## src/rtl/ccc_cfg_pkg.sv

```systemverilog
// Shared types for the CCC/PLL dynamic-reconfiguration sequencer:
// FSM encoding, error causes, pass flag and APB bus widths.
package ccc_cfg_pkg;

   localparam int APB_AW = 6;
   localparam int APB_DW = 8;
   localparam int TMR_W  = 16;

   typedef enum logic [3:0] {
      ST_IDLE,
      ST_RST_PLL,
      ST_FETCH,
      ST_WAIT_BUSY,
      ST_SETUP,
      ST_ACCESS,
      ST_RELEASE,
      ST_WAIT_LOCK,
      ST_DONE,
      ST_ERROR
   } state_e;

   typedef enum logic [1:0] {
      ERR_BUSY_TMO  = 2'b00,
      ERR_VERIFY    = 2'b01,
      ERR_LOCK_TMO  = 2'b10,
      ERR_LOCK_LOST = 2'b11
   } err_code_e;

   typedef enum logic {
      PASS_WR = 1'b0,
      PASS_VF = 1'b1
   } pass_e;

   function automatic logic [TMR_W-1:0] tmr_inc(input logic [TMR_W-1:0] t);
      return (t == '1) ? t : t + TMR_W'(1);
   endfunction

endpackage

```

## src/rtl/ccc_reconfig_ctrl_if.sv

```systemverilog
// Sequencer-side view of the CCC APB port, the config ROM and the CCC status pins.
// The sequencer is the master; the CCC/ROM side is the slave.
interface ccc_reconfig_ctrl_if;
   import ccc_cfg_pkg::*;

   logic              psel;
   logic              penable;
   logic              pwrite;
   logic [APB_AW-1:0] paddr;
   logic [APB_DW-1:0] pwdata;
   logic [APB_DW-1:0] prdata;
   logic [APB_AW-1:0] cfg_raddr;
   logic [APB_DW-1:0] cfg_rdata;
   logic              ccc_busy;
   logic              ccc_lock;

   modport master (
      output psel, penable, pwrite, paddr, pwdata, cfg_raddr,
      input  prdata, cfg_rdata, ccc_busy, ccc_lock
   );

   modport slave (
      input  psel, penable, pwrite, paddr, pwdata, cfg_raddr,
      output prdata, cfg_rdata, ccc_busy, ccc_lock
   );

endinterface

```

## src/rtl/ccc_lock_filter.sv

```systemverilog
// 2-flop synchronizer plus saturating run counter for the async CCC LOCK pin.
// stable_o is high in the LOCK_STABLE-th consecutive synchronized-high cycle onwards.
module ccc_lock_filter #(
   parameter int LOCK_STABLE = 16
) (
   input  logic clk_i,
   input  logic rst_i,
   input  logic lock_i,
   input  logic clr_i,
   output logic lock_sync_o,
   output logic stable_o
);

   localparam int CW = $clog2(LOCK_STABLE + 1);
   localparam logic [CW-1:0] STB    = CW'(LOCK_STABLE);
   localparam logic [CW-1:0] STB_M1 = CW'(LOCK_STABLE - 1);

   logic [1:0]    sync_q;
   logic [CW-1:0] cnt_q, cnt_d;

   always_ff @(posedge clk_i) begin
      if (rst_i) begin
         sync_q <= '0;
         cnt_q  <= '0;
      end else begin
         sync_q <= {sync_q[0], lock_i};
         cnt_q  <= cnt_d;
      end
   end

   always_comb begin
      cnt_d = cnt_q;
      if (clr_i || !sync_q[1]) begin
         cnt_d = '0;
      end else if (cnt_q != STB) begin
         cnt_d = cnt_q + CW'(1);
      end
   end

   // The current high cycle counts, so the run is complete one count early.
   assign lock_sync_o = sync_q[1];
   assign stable_o    = sync_q[1] && (cnt_q >= STB_M1);

endmodule

```

## src/rtl/ccc_reconfig_ctrl.sv

```systemverilog
// Reprograms the CCC/PLL over its APB reconfig port: hold reset, write + verify all bytes, wait for lock.
// Each byte costs 5 cycles with no BUSY stall; BUSY and LOCK decisions lag their pins by 2 cycles.
module ccc_reconfig_ctrl
   import ccc_cfg_pkg::*;
#(
   parameter int NUM_REGS     = 27,
   parameter int RST_HOLD     = 8,
   parameter int BUSY_TIMEOUT = 1024,
   parameter int LOCK_TIMEOUT = 65535,
   parameter int LOCK_STABLE  = 16
) (
   input  logic                clk_i,
   input  logic                rst_i,
   input  logic                start_i,
   ccc_reconfig_ctrl_if.master bus,
   output logic                pll_arst_n_o,
   output logic                pll_powerdown_n_o,
   output logic                ctrl_busy_o,
   output logic                done_o,
   output logic                err_o,
   output logic [1:0]          err_code_o,
   output logic                locked_o
);

   localparam logic [APB_AW-1:0] LAST_IDX = APB_AW'(NUM_REGS - 1);
   localparam logic [TMR_W-1:0]  HOLD_M1  = TMR_W'(RST_HOLD - 1);
   localparam logic [TMR_W-1:0]  BUSY_M1  = TMR_W'(BUSY_TIMEOUT - 1);
   localparam logic [TMR_W-1:0]  LOCK_M1  = TMR_W'(LOCK_TIMEOUT - 1);

   state_e            state_q, state_d;
   pass_e             pass_q, pass_d;
   err_code_e         err_code_q, err_code_d;
   logic [APB_AW-1:0] idx_q, idx_d;
   logic [APB_DW-1:0] wdat_q, wdat_d;
   logic [TMR_W-1:0]  tmr_q, tmr_d;
   logic              fph_q, fph_d;
   logic              pll_arst_n_q, pll_arst_n_d;
   logic              done_q, done_d;
   logic              locked_q, locked_d;
   logic [1:0]        busy_sync_q;
   logic              busy_s;
   logic              lock_s;
   logic              lock_stable;
   logic              go;
   logic              apb_sel;

   always_ff @(posedge clk_i) begin
      if (rst_i) begin
         busy_sync_q <= '0;
      end else begin
         busy_sync_q <= {busy_sync_q[0], bus.ccc_busy};
      end
   end
   assign busy_s = busy_sync_q[1];

   ccc_lock_filter #(
      .LOCK_STABLE (LOCK_STABLE)
   ) u_lock_filter (
      .clk_i       (clk_i),
      .rst_i       (rst_i),
      .lock_i      (bus.ccc_lock),
      .clr_i       (state_q == ST_RELEASE),
      .lock_sync_o (lock_s),
      .stable_o    (lock_stable)
   );

   always_ff @(posedge clk_i) begin
      if (rst_i) begin
         state_q      <= ST_IDLE;
         pass_q       <= PASS_WR;
         err_code_q   <= ERR_BUSY_TMO;
         idx_q        <= '0;
         wdat_q       <= '0;
         tmr_q        <= '0;
         fph_q        <= 1'b0;
         pll_arst_n_q <= 1'b1;
         done_q       <= 1'b0;
         locked_q     <= 1'b0;
      end else begin
         state_q      <= state_d;
         pass_q       <= pass_d;
         err_code_q   <= err_code_d;
         idx_q        <= idx_d;
         wdat_q       <= wdat_d;
         tmr_q        <= tmr_d;
         fph_q        <= fph_d;
         pll_arst_n_q <= pll_arst_n_d;
         done_q       <= done_d;
         locked_q     <= locked_d;
      end
   end

   // START is dead in the DONE-pulse cycle so a late request cannot cut the pulse short.
   assign go = start_i && ((state_q == ST_IDLE) || (state_q == ST_ERROR) ||
                           ((state_q == ST_DONE) && !done_q));

   always_comb begin
      state_d      = state_q;
      pass_d       = pass_q;
      err_code_d   = err_code_q;
      idx_d        = idx_q;
      wdat_d       = wdat_q;
      tmr_d        = '0;
      fph_d        = 1'b0;
      pll_arst_n_d = pll_arst_n_q;
      done_d       = 1'b0;
      locked_d     = locked_q;

      case (state_q)
         ST_RST_PLL: begin
            tmr_d = tmr_inc(tmr_q);
            if (tmr_q >= HOLD_M1) state_d = ST_FETCH;
         end
         ST_FETCH: begin
            // Phase 0 presents the ROM address, phase 1 captures the registered ROM data.
            if (!fph_q) begin
               fph_d = 1'b1;
            end else begin
               wdat_d  = bus.cfg_rdata;
               state_d = ST_WAIT_BUSY;
            end
         end
         ST_WAIT_BUSY: begin
            tmr_d = tmr_inc(tmr_q);
            if (!busy_s) begin
               state_d = ST_SETUP;
            end else if (tmr_q >= BUSY_M1) begin
               state_d    = ST_ERROR;
               err_code_d = ERR_BUSY_TMO;
            end
         end
         ST_SETUP: begin
            state_d = ST_ACCESS;
         end
         ST_ACCESS: begin
            if ((pass_q == PASS_VF) && (bus.prdata != wdat_q)) begin
               state_d    = ST_ERROR;
               err_code_d = ERR_VERIFY;
            end else if (idx_q == LAST_IDX) begin
               idx_d = '0;
               if (pass_q == PASS_WR) begin
                  pass_d  = PASS_VF;
                  state_d = ST_FETCH;
               end else begin
                  pll_arst_n_d = 1'b1;
                  state_d      = ST_RELEASE;
               end
            end else begin
               idx_d   = idx_q + APB_AW'(1);
               state_d = ST_FETCH;
            end
         end
         ST_RELEASE: begin
            state_d = ST_WAIT_LOCK;
         end
         ST_WAIT_LOCK: begin
            tmr_d = tmr_inc(tmr_q);
            if (lock_stable) begin
               locked_d = 1'b1;
               done_d   = 1'b1;
               state_d  = ST_DONE;
            end else if (tmr_q >= LOCK_M1) begin
               state_d    = ST_ERROR;
               err_code_d = ERR_LOCK_TMO;
            end
         end
         ST_DONE: begin
            if (!lock_s) begin
               locked_d   = 1'b0;
               state_d    = ST_ERROR;
               err_code_d = ERR_LOCK_LOST;
            end
         end
         ST_IDLE, ST_ERROR: begin
            state_d = state_q;
         end
         default: begin
            state_d = ST_IDLE;
         end
      endcase

      if (go) begin
         state_d      = ST_RST_PLL;
         pass_d       = PASS_WR;
         idx_d        = '0;
         tmr_d        = '0;
         pll_arst_n_d = 1'b0;
         locked_d     = 1'b0;
         err_code_d   = ERR_BUSY_TMO;
      end
   end

   assign apb_sel       = (state_q == ST_SETUP) || (state_q == ST_ACCESS);
   assign bus.psel      = apb_sel;
   assign bus.penable   = (state_q == ST_ACCESS);
   assign bus.pwrite    = apb_sel && (pass_q == PASS_WR);
   assign bus.paddr     = apb_sel ? idx_q : '0;
   assign bus.pwdata    = apb_sel ? wdat_q : '0;
   assign bus.cfg_raddr = idx_q;

   assign pll_arst_n_o      = pll_arst_n_q;
   assign pll_powerdown_n_o = 1'b1;
   assign ctrl_busy_o       = (state_q != ST_IDLE) && (state_q != ST_DONE) && (state_q != ST_ERROR);
   assign done_o            = done_q;
   assign err_o             = (state_q == ST_ERROR);
   assign err_code_o        = err_code_q;
   assign locked_o          = locked_q;

endmodule
```

## src/flat_wrapper.sv

```systemverilog
// flat-port wrapper written by rule: the top's interface ports become plain ports
module ccc_reconfig_ctrl_flat import ccc_cfg_pkg::*;
#(
   parameter int NUM_REGS     = 27,
   parameter int RST_HOLD     = 8,
   parameter int BUSY_TIMEOUT = 1024,
   parameter int LOCK_TIMEOUT = 65535,
   parameter int LOCK_STABLE  = 16
)
  (clk_i, rst_i, start_i, pll_arst_n_o, pll_powerdown_n_o, ctrl_busy_o, done_o, err_o, err_code_o, locked_o, bus_psel, bus_penable, bus_pwrite, bus_paddr, bus_pwdata, bus_cfg_raddr, bus_prdata, bus_cfg_rdata, bus_ccc_busy, bus_ccc_lock);
  ccc_reconfig_ctrl_if bus_i ();
  input  logic clk_i;
  input  logic rst_i;
  input  logic start_i;
  output logic pll_arst_n_o;
  output logic pll_powerdown_n_o;
  output logic ctrl_busy_o;
  output logic done_o;
  output logic err_o;
  output logic [1:0] err_code_o;
  output logic locked_o;
  output wire logic [$bits(bus_i.psel)-1:0] bus_psel;
  output wire logic [$bits(bus_i.penable)-1:0] bus_penable;
  output wire logic [$bits(bus_i.pwrite)-1:0] bus_pwrite;
  output wire logic [$bits(bus_i.paddr)-1:0] bus_paddr;
  output wire logic [$bits(bus_i.pwdata)-1:0] bus_pwdata;
  output wire logic [$bits(bus_i.cfg_raddr)-1:0] bus_cfg_raddr;
  input wire logic [$bits(bus_i.prdata)-1:0] bus_prdata;
  input wire logic [$bits(bus_i.cfg_rdata)-1:0] bus_cfg_rdata;
  input wire logic [$bits(bus_i.ccc_busy)-1:0] bus_ccc_busy;
  input wire logic [$bits(bus_i.ccc_lock)-1:0] bus_ccc_lock;
  assign bus_psel = bus_i.psel;
  assign bus_penable = bus_i.penable;
  assign bus_pwrite = bus_i.pwrite;
  assign bus_paddr = bus_i.paddr;
  assign bus_pwdata = bus_i.pwdata;
  assign bus_cfg_raddr = bus_i.cfg_raddr;
  assign bus_i.prdata = bus_prdata;
  assign bus_i.cfg_rdata = bus_cfg_rdata;
  assign bus_i.ccc_busy = bus_ccc_busy;
  assign bus_i.ccc_lock = bus_ccc_lock;
  ccc_reconfig_ctrl #(.NUM_REGS(NUM_REGS), .RST_HOLD(RST_HOLD), .BUSY_TIMEOUT(BUSY_TIMEOUT), .LOCK_TIMEOUT(LOCK_TIMEOUT), .LOCK_STABLE(LOCK_STABLE)) u_core (.clk_i(clk_i), .rst_i(rst_i), .start_i(start_i), .bus(bus_i), .pll_arst_n_o(pll_arst_n_o), .pll_powerdown_n_o(pll_powerdown_n_o), .ctrl_busy_o(ctrl_busy_o), .done_o(done_o), .err_o(err_o), .err_code_o(err_code_o), .locked_o(locked_o));
endmodule
```

## config.mk

```make
export PLATFORM = asap7
export DESIGN_NAME = ccc_reconfig_ctrl_flat
export DESIGN_NICKNAME = d
export VERILOG_FILES = /design/src/rtl/ccc_cfg_pkg.sv /design/src/rtl/ccc_reconfig_ctrl_if.sv /design/src/rtl/ccc_lock_filter.sv /design/src/rtl/ccc_reconfig_ctrl.sv /design/src/flat_wrapper.sv
export SDC_FILE = /design/constraint.sdc
export NUM_CORES = 1
export LEC_CHECK = 0
export ABC_AREA = 1
export CORE_ASPECT_RATIO = 0.9
export CORE_MARGIN = 3
export CORE_UTILIZATION = 45
export CORNER = BC
export CTS_BUF_LIST = BUFx16f_ASAP7_75t_R
export CTS_CLUSTER_DIAMETER = 30
export DETAILED_ROUTE_END_ITERATION = 16
export DONT_BUFFER_PORTS = 1
export MAX_ROUTING_LAYER = M5
export PLACE_DENSITY_LB_ADDON = 0.25
export SLEW_MARGIN = 40
export SYNTH_ARGS = -nofsm -noshare
export SYNTH_HDL_FRONTEND = slang
export SYNTH_HIERARCHICAL = 1
export SYNTH_MINIMUM_KEEP_SIZE = 0
export SYNTH_SLANG_ARGS = --single-unit
export TNS_END_PERCENT = 10
```

## constraint.sdc

```tcl
# times in ps, capacitances in fF
create_clock -name clk_i -period 302 [get_ports clk_i]
set_input_delay 45.3 -clock clk_i [delete_from_list [all_inputs] [get_ports clk_i]]
set_output_delay 45.3 -clock clk_i [all_outputs]
set_load 0.5 [all_outputs]
```

### Word level (Yosys, flattened, before mapping)

Index checks and enable logic that the tools add are counted.
Widths: inputs -> output; s select.

| storage, ports and cells | value |
|---|---|
| bits in registers | 50 |
| input port bits | 21 |
| output and inout port bits | 31 |
| word-level logic and storage cells | 127 |

| cells by class | value |
|---|---|
| add/subtract/negate cells | 3 |
| $lt $le $gt $ge | 4 |
| eq/ne operators | 33 |
| muxes and demuxes | 32 |
| bitwise logic cells | 6 |
| reductions and logical operators | 35 |

Operators with widths:

| operator | count |
|---|---|
| $pmux 4 s9 | 1 |
| $mux 4 | 8 |
| $ne 2x1->1 const B | 9 |
| $add 16x1->16 const B | 1 |
| $eq 16x16->1 const B | 1 |
| $eq 4x3->1 const B | 4 |
| $ge 16x10->1 const B | 1 |
| $ge 16x16->1 const B | 1 |
| $ge 16x3->1 const B | 1 |
| $mux 2 | 6 |
| $mux 6 | 2 |
| $ne 4x4->1 const B | 3 |
| $reduce_and 6->1 | 2 |
| $mux 1 | 10 |
| $reduce_or 2->1 | 5 |
| $ne 3x1->1 const B | 3 |
| $eq 4x2->1 const B | 2 |
| $eq 4x4->1 const B | 2 |
| $mux 8 | 1 |
| $ne 8x8->1 | 1 |
| $pmux 2 s4 | 1 |
| $reduce_bool 2->1 | 4 |
| $reduce_bool 4->1 | 2 |
| $logic_and 1x1->1 | 7 |
| 21 further kinds | 35 |

### Logic depth before layout (Yosys ltp)

Gate-level depths: netlist (run 1).

| logic depth | value |
|---|---|
| depth in word-level cells | 6 |
| gate-level depth with buffers | 11 |
| depth with buffers taken out | 11 |

### Cells and area by module

The synthesis (run 1) kept the hierarchy.

Modules (own cells, without submodules):

| module | times used | cells each | area an instance (um^2) | sequential area each (um^2) |
|---|---|---|---|---|
| ccc_reconfig_ctrl | 1 | 349 | 42.180 | 12.539 |
| ccc_lock_filter | 1 | 39 | 5.307 | 2.041 |

### Least setup slack after synthesis (run 1)

Ideal clock, no wire load.

| path | value |
|---|---|
| path type | reg2reg |
| start | register u_core.u_lock_filter.cnt_q[0] |
| end | register u_core.state_q[1] |
| setup time | 15.4 ps |
| arrival time | 196.6 ps |
| data required time | 286.6 ps |
| slack | 90.1 ps |
| stages on the path, launching flop included | 11 |
| buffers on the path | 0 |
| period minus slack after synthesis | 211.9 ps |
| path through | DFFHQNx1 > NOR2x2 > NAND2x2 > AOI21x1 > INVx1 > NAND3x1 > AOI21x1 > NOR2x1 > NAND3x1 > OAI21x1 > NOR2x2 |

| between the ends | value |
|---|---|
| word-level cells in the longest chain between the ends | 4 |
| elaborated cells between the ends (all ways) | 6 |
| those cells by class | order compare: 1; eq/ne: 1; mux: 2; reduce/logical: 2 |

Ends and longest elaborated chain:

| item | line | text |
|---|---|---|
| from (decl) | ccc_lock_filter.sv:19 | `logic [CW-1:0] cnt_q, cnt_d;` |
| from (signal assigned) | ccc_lock_filter.sv:27 | `cnt_q <= cnt_d;` |
| $ge 5x4->1 * | ccc_lock_filter.sv:42 | `assign stable_o = sync_q[1] && (cnt_q >= STB_M1);` |
| $logic_and 1x1->1 * | ccc_lock_filter.sv:42 |  |
| via u_core.lock_stable | ccc_reconfig_ctrl.sv:43 | `logic lock_stable;` |
| $mux 4 / $ne 3x1->1 (equally long branches) | n/a |  |
| $pmux 4 s9 / $reduce_and 6->1 (equally long branches) | n/a |  |
| to (signal assigned) | ccc_reconfig_ctrl.sv:80 | `state_q <= state_d;` |
| to (decl) | ccc_reconfig_ctrl.sv:30 | `state_e state_q, state_d;` |

Mark *: on every way through the listed nets, which the timed path passes. The rest lies on a longest branch.
A chain may end at the register's enable or synchronous reset.

### Final worst setup path (run 1)

| path | value |
|---|---|
| start | register u_core.state_q[3] |
| end | register u_core.err_code_q[1] (netlist: u_core/err_code_o[1]) |

| between the ends | value |
|---|---|
| word-level cells in the longest chain between the ends | 5 |
| elaborated cells between the ends (all ways) | 20 |
| those cells by class | eq/ne: 11; mux: 1; reduce/logical: 8 |

Ends and longest elaborated chain:

| item | line | text |
|---|---|---|
| parallel branches: the longest is 5 deep, another holds $reduce_and 7->1 | n/a |  |
| to (signal assigned) | ccc_reconfig_ctrl.sv:82 | `err_code_q <= err_code_d;` |
| to (decl) | ccc_reconfig_ctrl.sv:32 | `err_code_e err_code_q, err_code_d;` |

Parallel ways; which one is timed is not known.

==> flow_summary.json, run 1 <==
{
  "async_flop_share": 0,
  "switching_power_uw": 243.4,
  "worstPathRequired_ps": 325,
  "vias": 2935,
  "rsz0062_at_grt": "false",
  "cp-end-kind": "flip-flop",
  "dp_hpwl_um": 747.2,
  "drc_errors": 0,
  "ios": 52,
  "syn_area_sq_um": 47.49,
  "hold_path_class": "in2reg",
  "cts_tree": "done",
  "min_path_cells": 1,
  "die_area_sq_um": 265.0,
  "port_buffers": 0,
  "syn_to_final_growth_pct": 6.540,
  "clock.fmax_ghz": 4.339,
  "grt.total_usage": 0.05233,
  "cts_sinks": 50,
  "first_pass_iters": 4,
  "avgSynthCellArea_sq_um": 0.1224,
  "status": "finished clean",
  "cap_violations": 0,
  "yosysTopAreaCellShare": 0.3070,
  "tightest_slew_ps": 78.14,
  "setup_violations": 0,
  "fin_crit_ps": 230.5,
  "synth_largest_area_cell": "DFFHQNx1",
  "clk_pin_slew_worst_paths_ps": 11,
  "grt_overflow": 0,
  "leakage_nw": 31.48,
  "path_depth": 9,
  "drt-m2-wl_um": 353,
  "yosysUniqueCellTypes": 35,
  "grt_pass1_wl_um": 1369,
  "final_nets": 409,
  "yosys-top-cells-count": "53 x NAND2x1, 53 x NOR2x1, 51 x INVx1, 50 x DFFHQNx1, 22 x AND3x1",
  "cp_slowest_cell": "DFFHQNx1",
  "first_iter_violations": 57,
  "clockRootBuffer": "BUFx16f",
  "drt_wl_total_um": 903,
  "power_uw": 745.9,
  "numCtsBuffers": 5,
  "synthFlopType": "DFFHQNx1",
  "clock_skew_ps": 2.751,
  "vias_per_cell": 6.394,
  "cp-start-kind": "flip-flop",
  "num_antenna_cells": 0,
  "synth_seq_cells": 50,
  "cp_max_fo": 13,
  "reg2reg_depth": 9,
  "wire_per_inst_um": 1.967,
  "finalCritPeriodShare": 0.7632,
  "hold_violations": 0,
  "coreArea_sq_um": 102.1,
  "critical_path.cell_chain": "INVx2 -> NOR2x1 -> AND2x2 -> NOR2x2 -> NAND3x1 -> NAND2x2 -> NOR2x2 -> AND2x2 -> NOR2x1",
  "path_class": "reg2reg",
  "gp_congestion": 0.5843,
  "synthCells": 388,
  "synth_nets": 409,
  "grt_pass1_vias": 2704,
  "row_count": 35,
  "finalMaxSlewViolations": 0,
  "clockBufferDepth": 2,
  "dr_wl_m4_um": 82,
  "grt_max_degree": 17,
  "start_util": 0.4653,
  "intPower_uw": 502.5,
  "powerDensity_nw_per_um2": 14740,
  "power_frac_comb": 0.264,
  "drive_above_1_share": 0.2442,
  "die_x_um": 16.83,
  "slowest_delay_ps": 54,
  "cts_hold_buffers": 0,
  "slew_headroom": 0.7558,
  "swShare": 0.3263,
  "critPathBufInv": 1,
  "yosys-top-cells-area": "DFFHQNx1 31%, NAND2x1 9.8%, NOR2x1 9.8%",
  "cts_setup_buffers": 0,
  "tns_ps": 0,
  "htreeDepth": 2,
  "clock_latency_ps": 33,
  "antenna_left": 0,
  "seqPwrFrac": 0.393,
  "arrival_ps": 254,
  "max-vdd-ir-drop_uv": 5865,
  "yosysSeqAreaShare": 0.3070,
  "wl_m3_um": 411,
  "n_fill_cell": 529,
  "cp_top_family": "simple AND/OR/NAND/NOR gates",
  "die_h_um": 15.75,
  "pwr-share-clk": 0.343,
  "ctsResizeCount": 0,
  "ys_warn_count": 34
}
-- registers in the layout, indices dropped and copies added, names as in the netlist --
register                     flops
u_core/bus.cfg_raddr             6
u_core/busy_sync_q               2
u_core/done_o                    1
u_core/err_code_o                2
u_core/fph_q                     1
u_core/locked_o                  1
u_core/pass_q                    1
u_core/pll_arst_n_o              1
u_core/state_q                   4
u_core/tmr_q                    16
u_core/u_lock_filter/cnt_q       5
u_core/u_lock_filter/sync_q      2
u_core/wdat_q                    8
-- placed cells by master, fill, tap and decap left out, types with 8 or more instances in the layout --
master / synthesis / final
NAND2x1: 53 / 53
INVx1: 51 / 51
OA21x2: 11 / 11
AND3x1: 22 / 22
AOI21x1: 21 / 21
DFFHQNx1: 50 / 50
AND2x2: 14 / 14
NOR2x2: 11 / 11
NAND2x2: 10 / 10
OA211x2: 8 / 8
XOR2x2: 12 / 12
NOR2x1: 53 / 53
OAI21x1: 13 / 13
-- per-layer routing --
| layer | share of wire | vias up | track usage |
|---|---|---|---|
| M1 | - | 1220 | - |
| M5 | 0.061 | 0 | 0.01487 |
| M7 | 0 | - | - |
| M4 | 0.091 | 45 | 0.02087 |
| M3 | 0.46 | 125 | 0.07762 |
| M6 | 0 | 0 | - |
| M2 | 0.39 | 1545 | 0.08299 |
-- power by group through the flow --
stage	Clock (mW)	Combinational (mW)	Sequential (mW)
2_1_floorplan	0	0.200	0.290
3_3_place_gp	0	0.197	0.300
3_5_place_dp	0	0.198	0.300
4_1_cts	0.259	0.199	0.294
5_1_grt	0.266	0.207	0.294
6_report	0.256	0.197	0.293
-- through the flow --
stage                 util  cell area, sq um  hold slack (ps)  worst slack [ps]  cells
floorplan                -             47.49            32.41             90.05    388
global placement    0.4780             48.78            32.92             74.26    451
detailed placement  0.4780             48.78            32.84             68.93    451
CTS                 0.4957             50.59            7.520             71.63    459
global route        0.4957             50.59            6.586             63.24    459
finish              0.4957             50.59            7.820             71.51    459
-- kinds of logic after synthesis --
| kind of cell | after synthesis | synth area share |
|---|---|---|
| other | 1 | 0.0009211 |
| xor gates and xnor gates | 18 | 0.06079 |
| and+or+nand+nor | 190 | 0.4065 |
| buffers and inverters | 67 | 0.07645 |
| DFF | 50 | 0.3070 |
| AOI/OAI and AO/OA | 62 | 0.1483 |
-- path summary, 6_finish.rpt --
path	startpoint	to	slack, ps
min reg2reg	u_core/u_lock_filter/sync_q[0]$_SDFF_PP0_	u_core/u_lock_filter/sync_q[1]$_SDFF_PP0_	33
max reg2reg	u_core/state_q[3]$_SDFFE_PP0P_	u_core/err_code_o[1]$_SDFFE_PP0P_	72
min	rst_i	u_core/u_lock_filter/sync_q[1]$_SDFF_PP0_	8
max	u_core/state_q[3]$_SDFFE_PP0P_	u_core/err_code_o[1]$_SDFFE_PP0P_	72
-- final cells by class --
class	count	area, sq um	share of cell area
multi-input cells	270	29.23	0.5778
repair buffers	1	0.08748	0.001729
flip-flops and latches	50	14.58	0.2882
clock buffers	5	1.604	0.03170
well taps	70	2.041	0.04035
inverters	59	2.799	0.05533
clock inverters	3	0.2041	0.004035
tie cells	1	0.04374	0.0008646
(Power assumes the default switching activity.)
==> inputs of run 2 (changes only) <==
==> constraint.sdc (replaced) <==
# times in ps, capacitances in fF
create_clock -name clk_i -period 200 [get_ports clk_i]
set_input_delay 30 -clock clk_i [delete_from_list [all_inputs] [get_ports clk_i]]
set_output_delay 30 -clock clk_i [all_outputs]
set_load 0.5 [all_outputs]
==> flow_summary.json, run 2 (synthesized netlist as in run 1, its figures left out) <==
{
  "status": "finished clean",
  "cp-start-kind": "flip-flop",
  "die_x_um": 16.83,
  "drc_errors": 0,
  "powerDensity_nw_per_um2": 22200,
  "cp_common_cell": "AOI21x1",
  "cp-end-kind": "flip-flop",
  "first_pass_iters": 2,
  "finalCritPeriodShare": 0.9760,
  "htreeDepth": 2,
  "dp_hpwl_um": 800.3,
  "grt_pass1_vias": 3080,
  "grt_overflow": 0,
  "syn_to_final_growth_pct": 18.08,
  "cp_max_fo": 7,
  "grt.total_usage": 0.05628,
  "critPathBufInv": 2,
  "start_util": 0.4653,
  "tightest_slew_ps": 53.91,
  "final_util": 0.5494,
  "drive_above_1_share": 0.3589,
  "clock.fmax_ghz": 5.123,
  "ios": 52,
  "max-vdd-ir-drop_uv": 11780,
  "top_register": "u_core/tmr_q",
  "die_area_sq_um": 265.0,
  "most-common-layout-cells": "51 x NOR2x1, 51 x NAND2x1, 49 x BUFx3",
  "worstPathRequired_ps": 223,
  "arrival_ps": 218,
  "numCtsBuffers": 5,
  "placedInstanceArea_sq_um": 52.82,
  "hold_violations": 0,
  "port_buffers": 0,
  "drt_wl_total_um": 959,
  "grt_pass1_wl_um": 1497,
  "row_count": 35,
  "reg2reg_setup_slack_ps": 5,
  "hold_path_class": "in2reg",
  "power_mw": 1.245,
  "setup_violations": 0,
  "largest_register_ffs": 16,
  "gp_congestion": 0.5909,
  "num_antenna_cells": 0,
  "leakage_nw": 39.28,
  "die_h_um": 15.75,
  "clock_skew_ps": 2.753,
  "wire_per_inst_um": 1.869,
  "place_worst_setup_slack_ps": -0.9227,
  "cap_violations": 0,
  "coreArea_sq_um": 102.1,
  "finalMaxSlewViolations": 0,
  "cp_top_family": "simple AND/OR/NAND/NOR gates",
  "cts_sinks": 50,
  "antenna_left": 0,
  "clockRootBuffer": "BUFx16f",
  "grt_max_degree": 17,
  "tns_ps": 0,
  "fin_ws_ps": 4.800,
  "clk_pin_slew_worst_paths_ps": 12,
  "fin_crit_ps": 195.2,
  "cts_tree": "done",
  "vias": 3263,
  "path_class": "reg2reg",
  "first_iter_violations": 31,
  "critical_path.cell_chain": "NAND2x2 -> INVx3 -> AOI21x1 -> OAI21x1 -> NAND2x1 -> AND2x4 -> INVx5 -> AOI21x1",
  "rsz0062_at_grt": "true",
  "final_nets": 463,
  "clock_latency_ps": 34,
  "cp_slowest_cell": "DFFHQNx2",
  "slowest_delay_ps": 56,
  "vias_per_cell": 6.361,
  "slew_headroom": 0.8315,
  "final_cell_area_sq_um": 56.07,
  "clockBufferDepth": 2
}
## run 2: changes by cell type in the layout (fill, tap and decap cells not counted), moves of 2 or more
cell / previous run / this run
NAND2x1: 53 / 51
DFFHQNx1: 50 / 47
INVx1: 51 / 48
BUFx6f: 0 / 3
NOR2x2: 11 / 13
INVx3: 3 / 1
BUFx3: 1 / 49
NOR2x1: 53 / 51
NAND2x2: 10 / 12
BUFx2: 0 / 3
INVx2: 5 / 8
DFFHQNx2: 0 / 3
## run 2: worst reg2reg max path: cells and delay by family, from the launching register on
family	cells	stage delay, ps
compound gates	3	43
flops	1	56
simple gates	3	63
buf+inv	2	24
## run 2: layer usage
| metal | wire (um) | share of wire | track usage | vias to the layer above |
|---|---|---|---|---|
| M7 | 0 | 0 | - | - |
| M6 | 0 | 0 | - | 0 |
| M5 | 66 | 0.069 | 0.01743 | 0 |
| M4 | 70 | 0.073 | 0.01940 | 50 |
| M3 | 457 | 0.48 | 0.08582 | 112 |
| M2 | 365 | 0.38 | 0.08803 | 1773 |
| M1 | - | - | - | 1328 |
## run 2: final cells by class
| class | instances | area [sq um] |
|---|---|---|
| Clock buffer | 6 | 1.925 |
| Clock inverter | 2 | 0.1750 |
| Sequential cell | 50 | 14.62 |
| Timing Repair Buffer | 55 | 4.943 |
| Tap cell | 70 | 2.041 |
| Inverter | 59 | 2.858 |
| Tie cell | 1 | 0.04374 |
| Fill cell | 533 | 45.99 |
| Multi-Input combinational cell | 270 | 29.47 |
## run 2: final timing paths
| kind | from | endpoint | cells past startpoint |
|---|---|---|---|
| worst max-delay path | u_core/state_q[2]$_SDFFE_PP0P_ | u_core/err_code_o[0]$_SDFFE_PP0P_ | 8 |
| worst min-delay path | bus_cfg_rdata[4] | u_core/wdat_q[4]$_SDFFE_PP0P_ | 1 |
| worst max register to register | u_core/state_q[2]$_SDFFE_PP0P_ | u_core/err_code_o[0]$_SDFFE_PP0P_ | 8 |
| worst min register to register | u_core/u_lock_filter/sync_q[0]$_SDFF_PP0_ | u_core/u_lock_filter/sync_q[1]$_SDFF_PP0_ | 1 |
## run 2: what timing repair did
item | in CTS | in global routing
hold buffers | 3 | 0
setup endpoints to repair | 8 | 23
setup buffers | 0 | 7
endpoints found under the hold margin | 6 | 0
pin swaps | 0 | 14
resized for setup | 1 | 9
## run 2: metrics by stage
step	hold slack (ps)	instances
after detailed placement	27.85	495
after floorplan	24.73	388
after global placement	27.82	495
after global routing	3.345	513
final	4.985	513
after CTS	4.614	506
## run 2: power breakdown
group          total (mW)  internal (mW)  switching (mW)
registers           0.425          0.412          0.0131
clock network       0.440          0.279           0.161
logic               0.381          0.158           0.222
==> inputs of run 3 (changes only) <==
--- a/config.mk
+++ b/config.mk
@@ -16,6 +16,7 @@
 export DONT_BUFFER_PORTS = 1
 export MAX_ROUTING_LAYER = M5
 export PLACE_DENSITY_LB_ADDON = 0.25
+export SETUP_SLACK_MARGIN = 5.0
 export SLEW_MARGIN = 40
 export SYNTH_ARGS = -nofsm -noshare
 export SYNTH_HDL_FRONTEND = slang
==> flow_summary.json, run 3 (synthesized netlist as in run 1, its figures left out) <==
{
  "status": "finished clean",
  "worstPathRequired_ps": 228,
  "finalMaxSlewViolations": 0,
  "tightest_slew_ps": 53.96,
  "seqPwrFrac": 0.343,
  "slew_headroom": 0.8314,
  "pwr-share-clk": 0.356,
  "timing.hold.ws_ps": 5.017,
  "drive_above_1_share": 0.3643,
  "dp_hpwl_um": 800.3,
  "wire_per_inst_um": 1.875,
  "powerDensity_nw_per_um2": 22020,
  "drt-m2-wl_um": 361,
  "cp-start-kind": "flip-flop",
  "clockRootBuffer": "BUFx16f",
  "cap_violations": 0,
  "row_count": 35,
  "intPower_uw": 840.7,
  "n_fill_cell": 532,
  "cp_max_fo": 5,
  "die_x_um": 16.83,
  "grt_max_degree": 17,
  "arrival_ps": 223,
  "clock_skew_ps": 3.214,
  "finalCritPeriodShare": 0.9733,
  "max-vdd-ir-drop_uv": 11840,
  "place_worst_setup_slack_ps": -0.9227,
  "coreArea_sq_um": 102.1,
  "clock.fmax_ghz": 5.137,
  "antenna_left": 0,
  "grt_overflow": 0,
  "swShare": 0.3206,
  "most-common-layout-cells": "50 x NOR2x1, 50 x NAND2x1, 49 x INVx1",
  "power_mw": 1.237,
  "cts_tree": "done",
  "wl_m3_um": 454,
  "placedInstanceArea_sq_um": 52.82,
  "numCtsBuffers": 5,
  "top_register": "u_core/tmr_q",
  "die_h_um": 15.75,
  "syn_to_final_growth_pct": 18.33,
  "finalNonFillerCells": 512,
  "switching_power_uw": 396.7,
  "clockBufferDepth": 2,
  "grt_pass1_vias": 3090,
  "final_nets": 462,
  "tns_ps": 0,
  "fin_ws_ps": 5.350,
  "clock_latency_ps": 34,
  "leakage_nw": 39.60,
  "drc_errors": 0,
  "ios": 52,
  "cp-end-kind": "flip-flop",
  "setup_violations": 0,
  "hold_violations": 0,
  "port_buffers": 0,
  "cts_sinks": 50,
  "gp_congestion": 0.5909,
  "grt.total_usage": 0.05638,
  "vias_per_cell": 6.406,
  "first_pass_iters": 2,
  "final_util": 0.5506,
  "hold_path_class": "in2reg",
  "start_util": 0.4653,
  "path_class": "reg2reg",
  "fin_crit_ps": 194.7,
  "clk_pin_slew_worst_paths_ps": 11,
  "die_area_sq_um": 265.0,
  "dp_cells": 495,
  "htreeDepth": 2,
  "power_frac_comb": 0.301,
  "vias": 3280,
  "drt_wl_total_um": 960,
  "rsz0062_at_grt": "true",
  "largest_register_ffs": 16,
  "final_cell_area_sq_um": 56.19,
  "grt_pass1_wl_um": 1501,
  "first_iter_violations": 30,
  "num_antenna_cells": 0,
  "dr_wl_m4_um": 76
}
run 3: cell count changes in the layout (fill, tap and decap cells not counted), sizes merged:
| cell | delta |
|---|---|
| BUF | -1 |
run 3: cell type report:
class	count	area, sq um	area share
clock inverters	2	0.1750	0.003114
clock buffers	6	1.925	0.03425
well taps	70	2.041	0.03633
tie cells	1	0.04374	0.0007784
inverters	59	2.916	0.05189
flip-flops and latches	50	14.64	0.2605
multi-input cells	270	29.60	0.5267
repair buffers	54	4.855	0.08640
run 3: worst paths after layout:
check,start,endpoint,slack (ps),cells after the start
max reg2reg,u_core/u_lock_filter/cnt_q[2]$_SDFFE_PP0P_,u_core/state_q[3]$_SDFFE_PP0P_,5,10
max,u_core/u_lock_filter/cnt_q[2]$_SDFFE_PP0P_,u_core/state_q[3]$_SDFFE_PP0P_,5,10
min,bus_cfg_rdata[6],u_core/wdat_q[6]$_SDFFE_PP0P_,5,1
min reg2reg,u_core/u_lock_filter/sync_q[0]$_SDFF_PP0_,u_core/u_lock_filter/sync_q[1]$_SDFF_PP0_,33,1
run 3: layer usage:
metal | global-route usage | vias up | share of wire
M7 | - | - | 0
M6 | - | 0 | 0
M5 | 0.01743 | 0 | 0.069
M4 | 0.01940 | 50 | 0.079
M3 | 0.08616 | 133 | 0.47
M2 | 0.08803 | 1771 | 0.38
M1 | - | 1326 | -
run 3: power by group through the flow:
| stage | Clock [mW] | Sequential [mW] | Combinational [mW] |
|---|---|---|---|
| 2_1_floorplan | 0 | 0.437 | 0.302 |
| 3_3_place_gp | 0 | 0.435 | 0.351 |
| 3_5_place_dp | 0 | 0.435 | 0.353 |
| 4_1_cts | 0.444 | 0.425 | 0.358 |
| 5_1_grt | 0.455 | 0.425 | 0.391 |
| 6_report | 0.441 | 0.425 | 0.372 |
run 3: worst max-delay path, stage by stage (launching register included):
cell and delay, ps:
DFFHQNx1 44, NOR2x2 14, NAND2x2 12, AOI21x1 9
INVx1 11, NAND3x1 13, AOI21x1 16, NOR2x1 11
NAND3x1 25, AND2x2 24, NOR2x2 8
run 3: repair_timing:
item | 4_1_cts | 5_1_grt
pin swaps | 0 | 16
gates resized for setup | 4 | 14
setup buffers | 1 | 5
endpoints found under the hold margin | 6 | 0
endpoints found under the setup margin | 19 | 22
hold buffers | 3 | 0
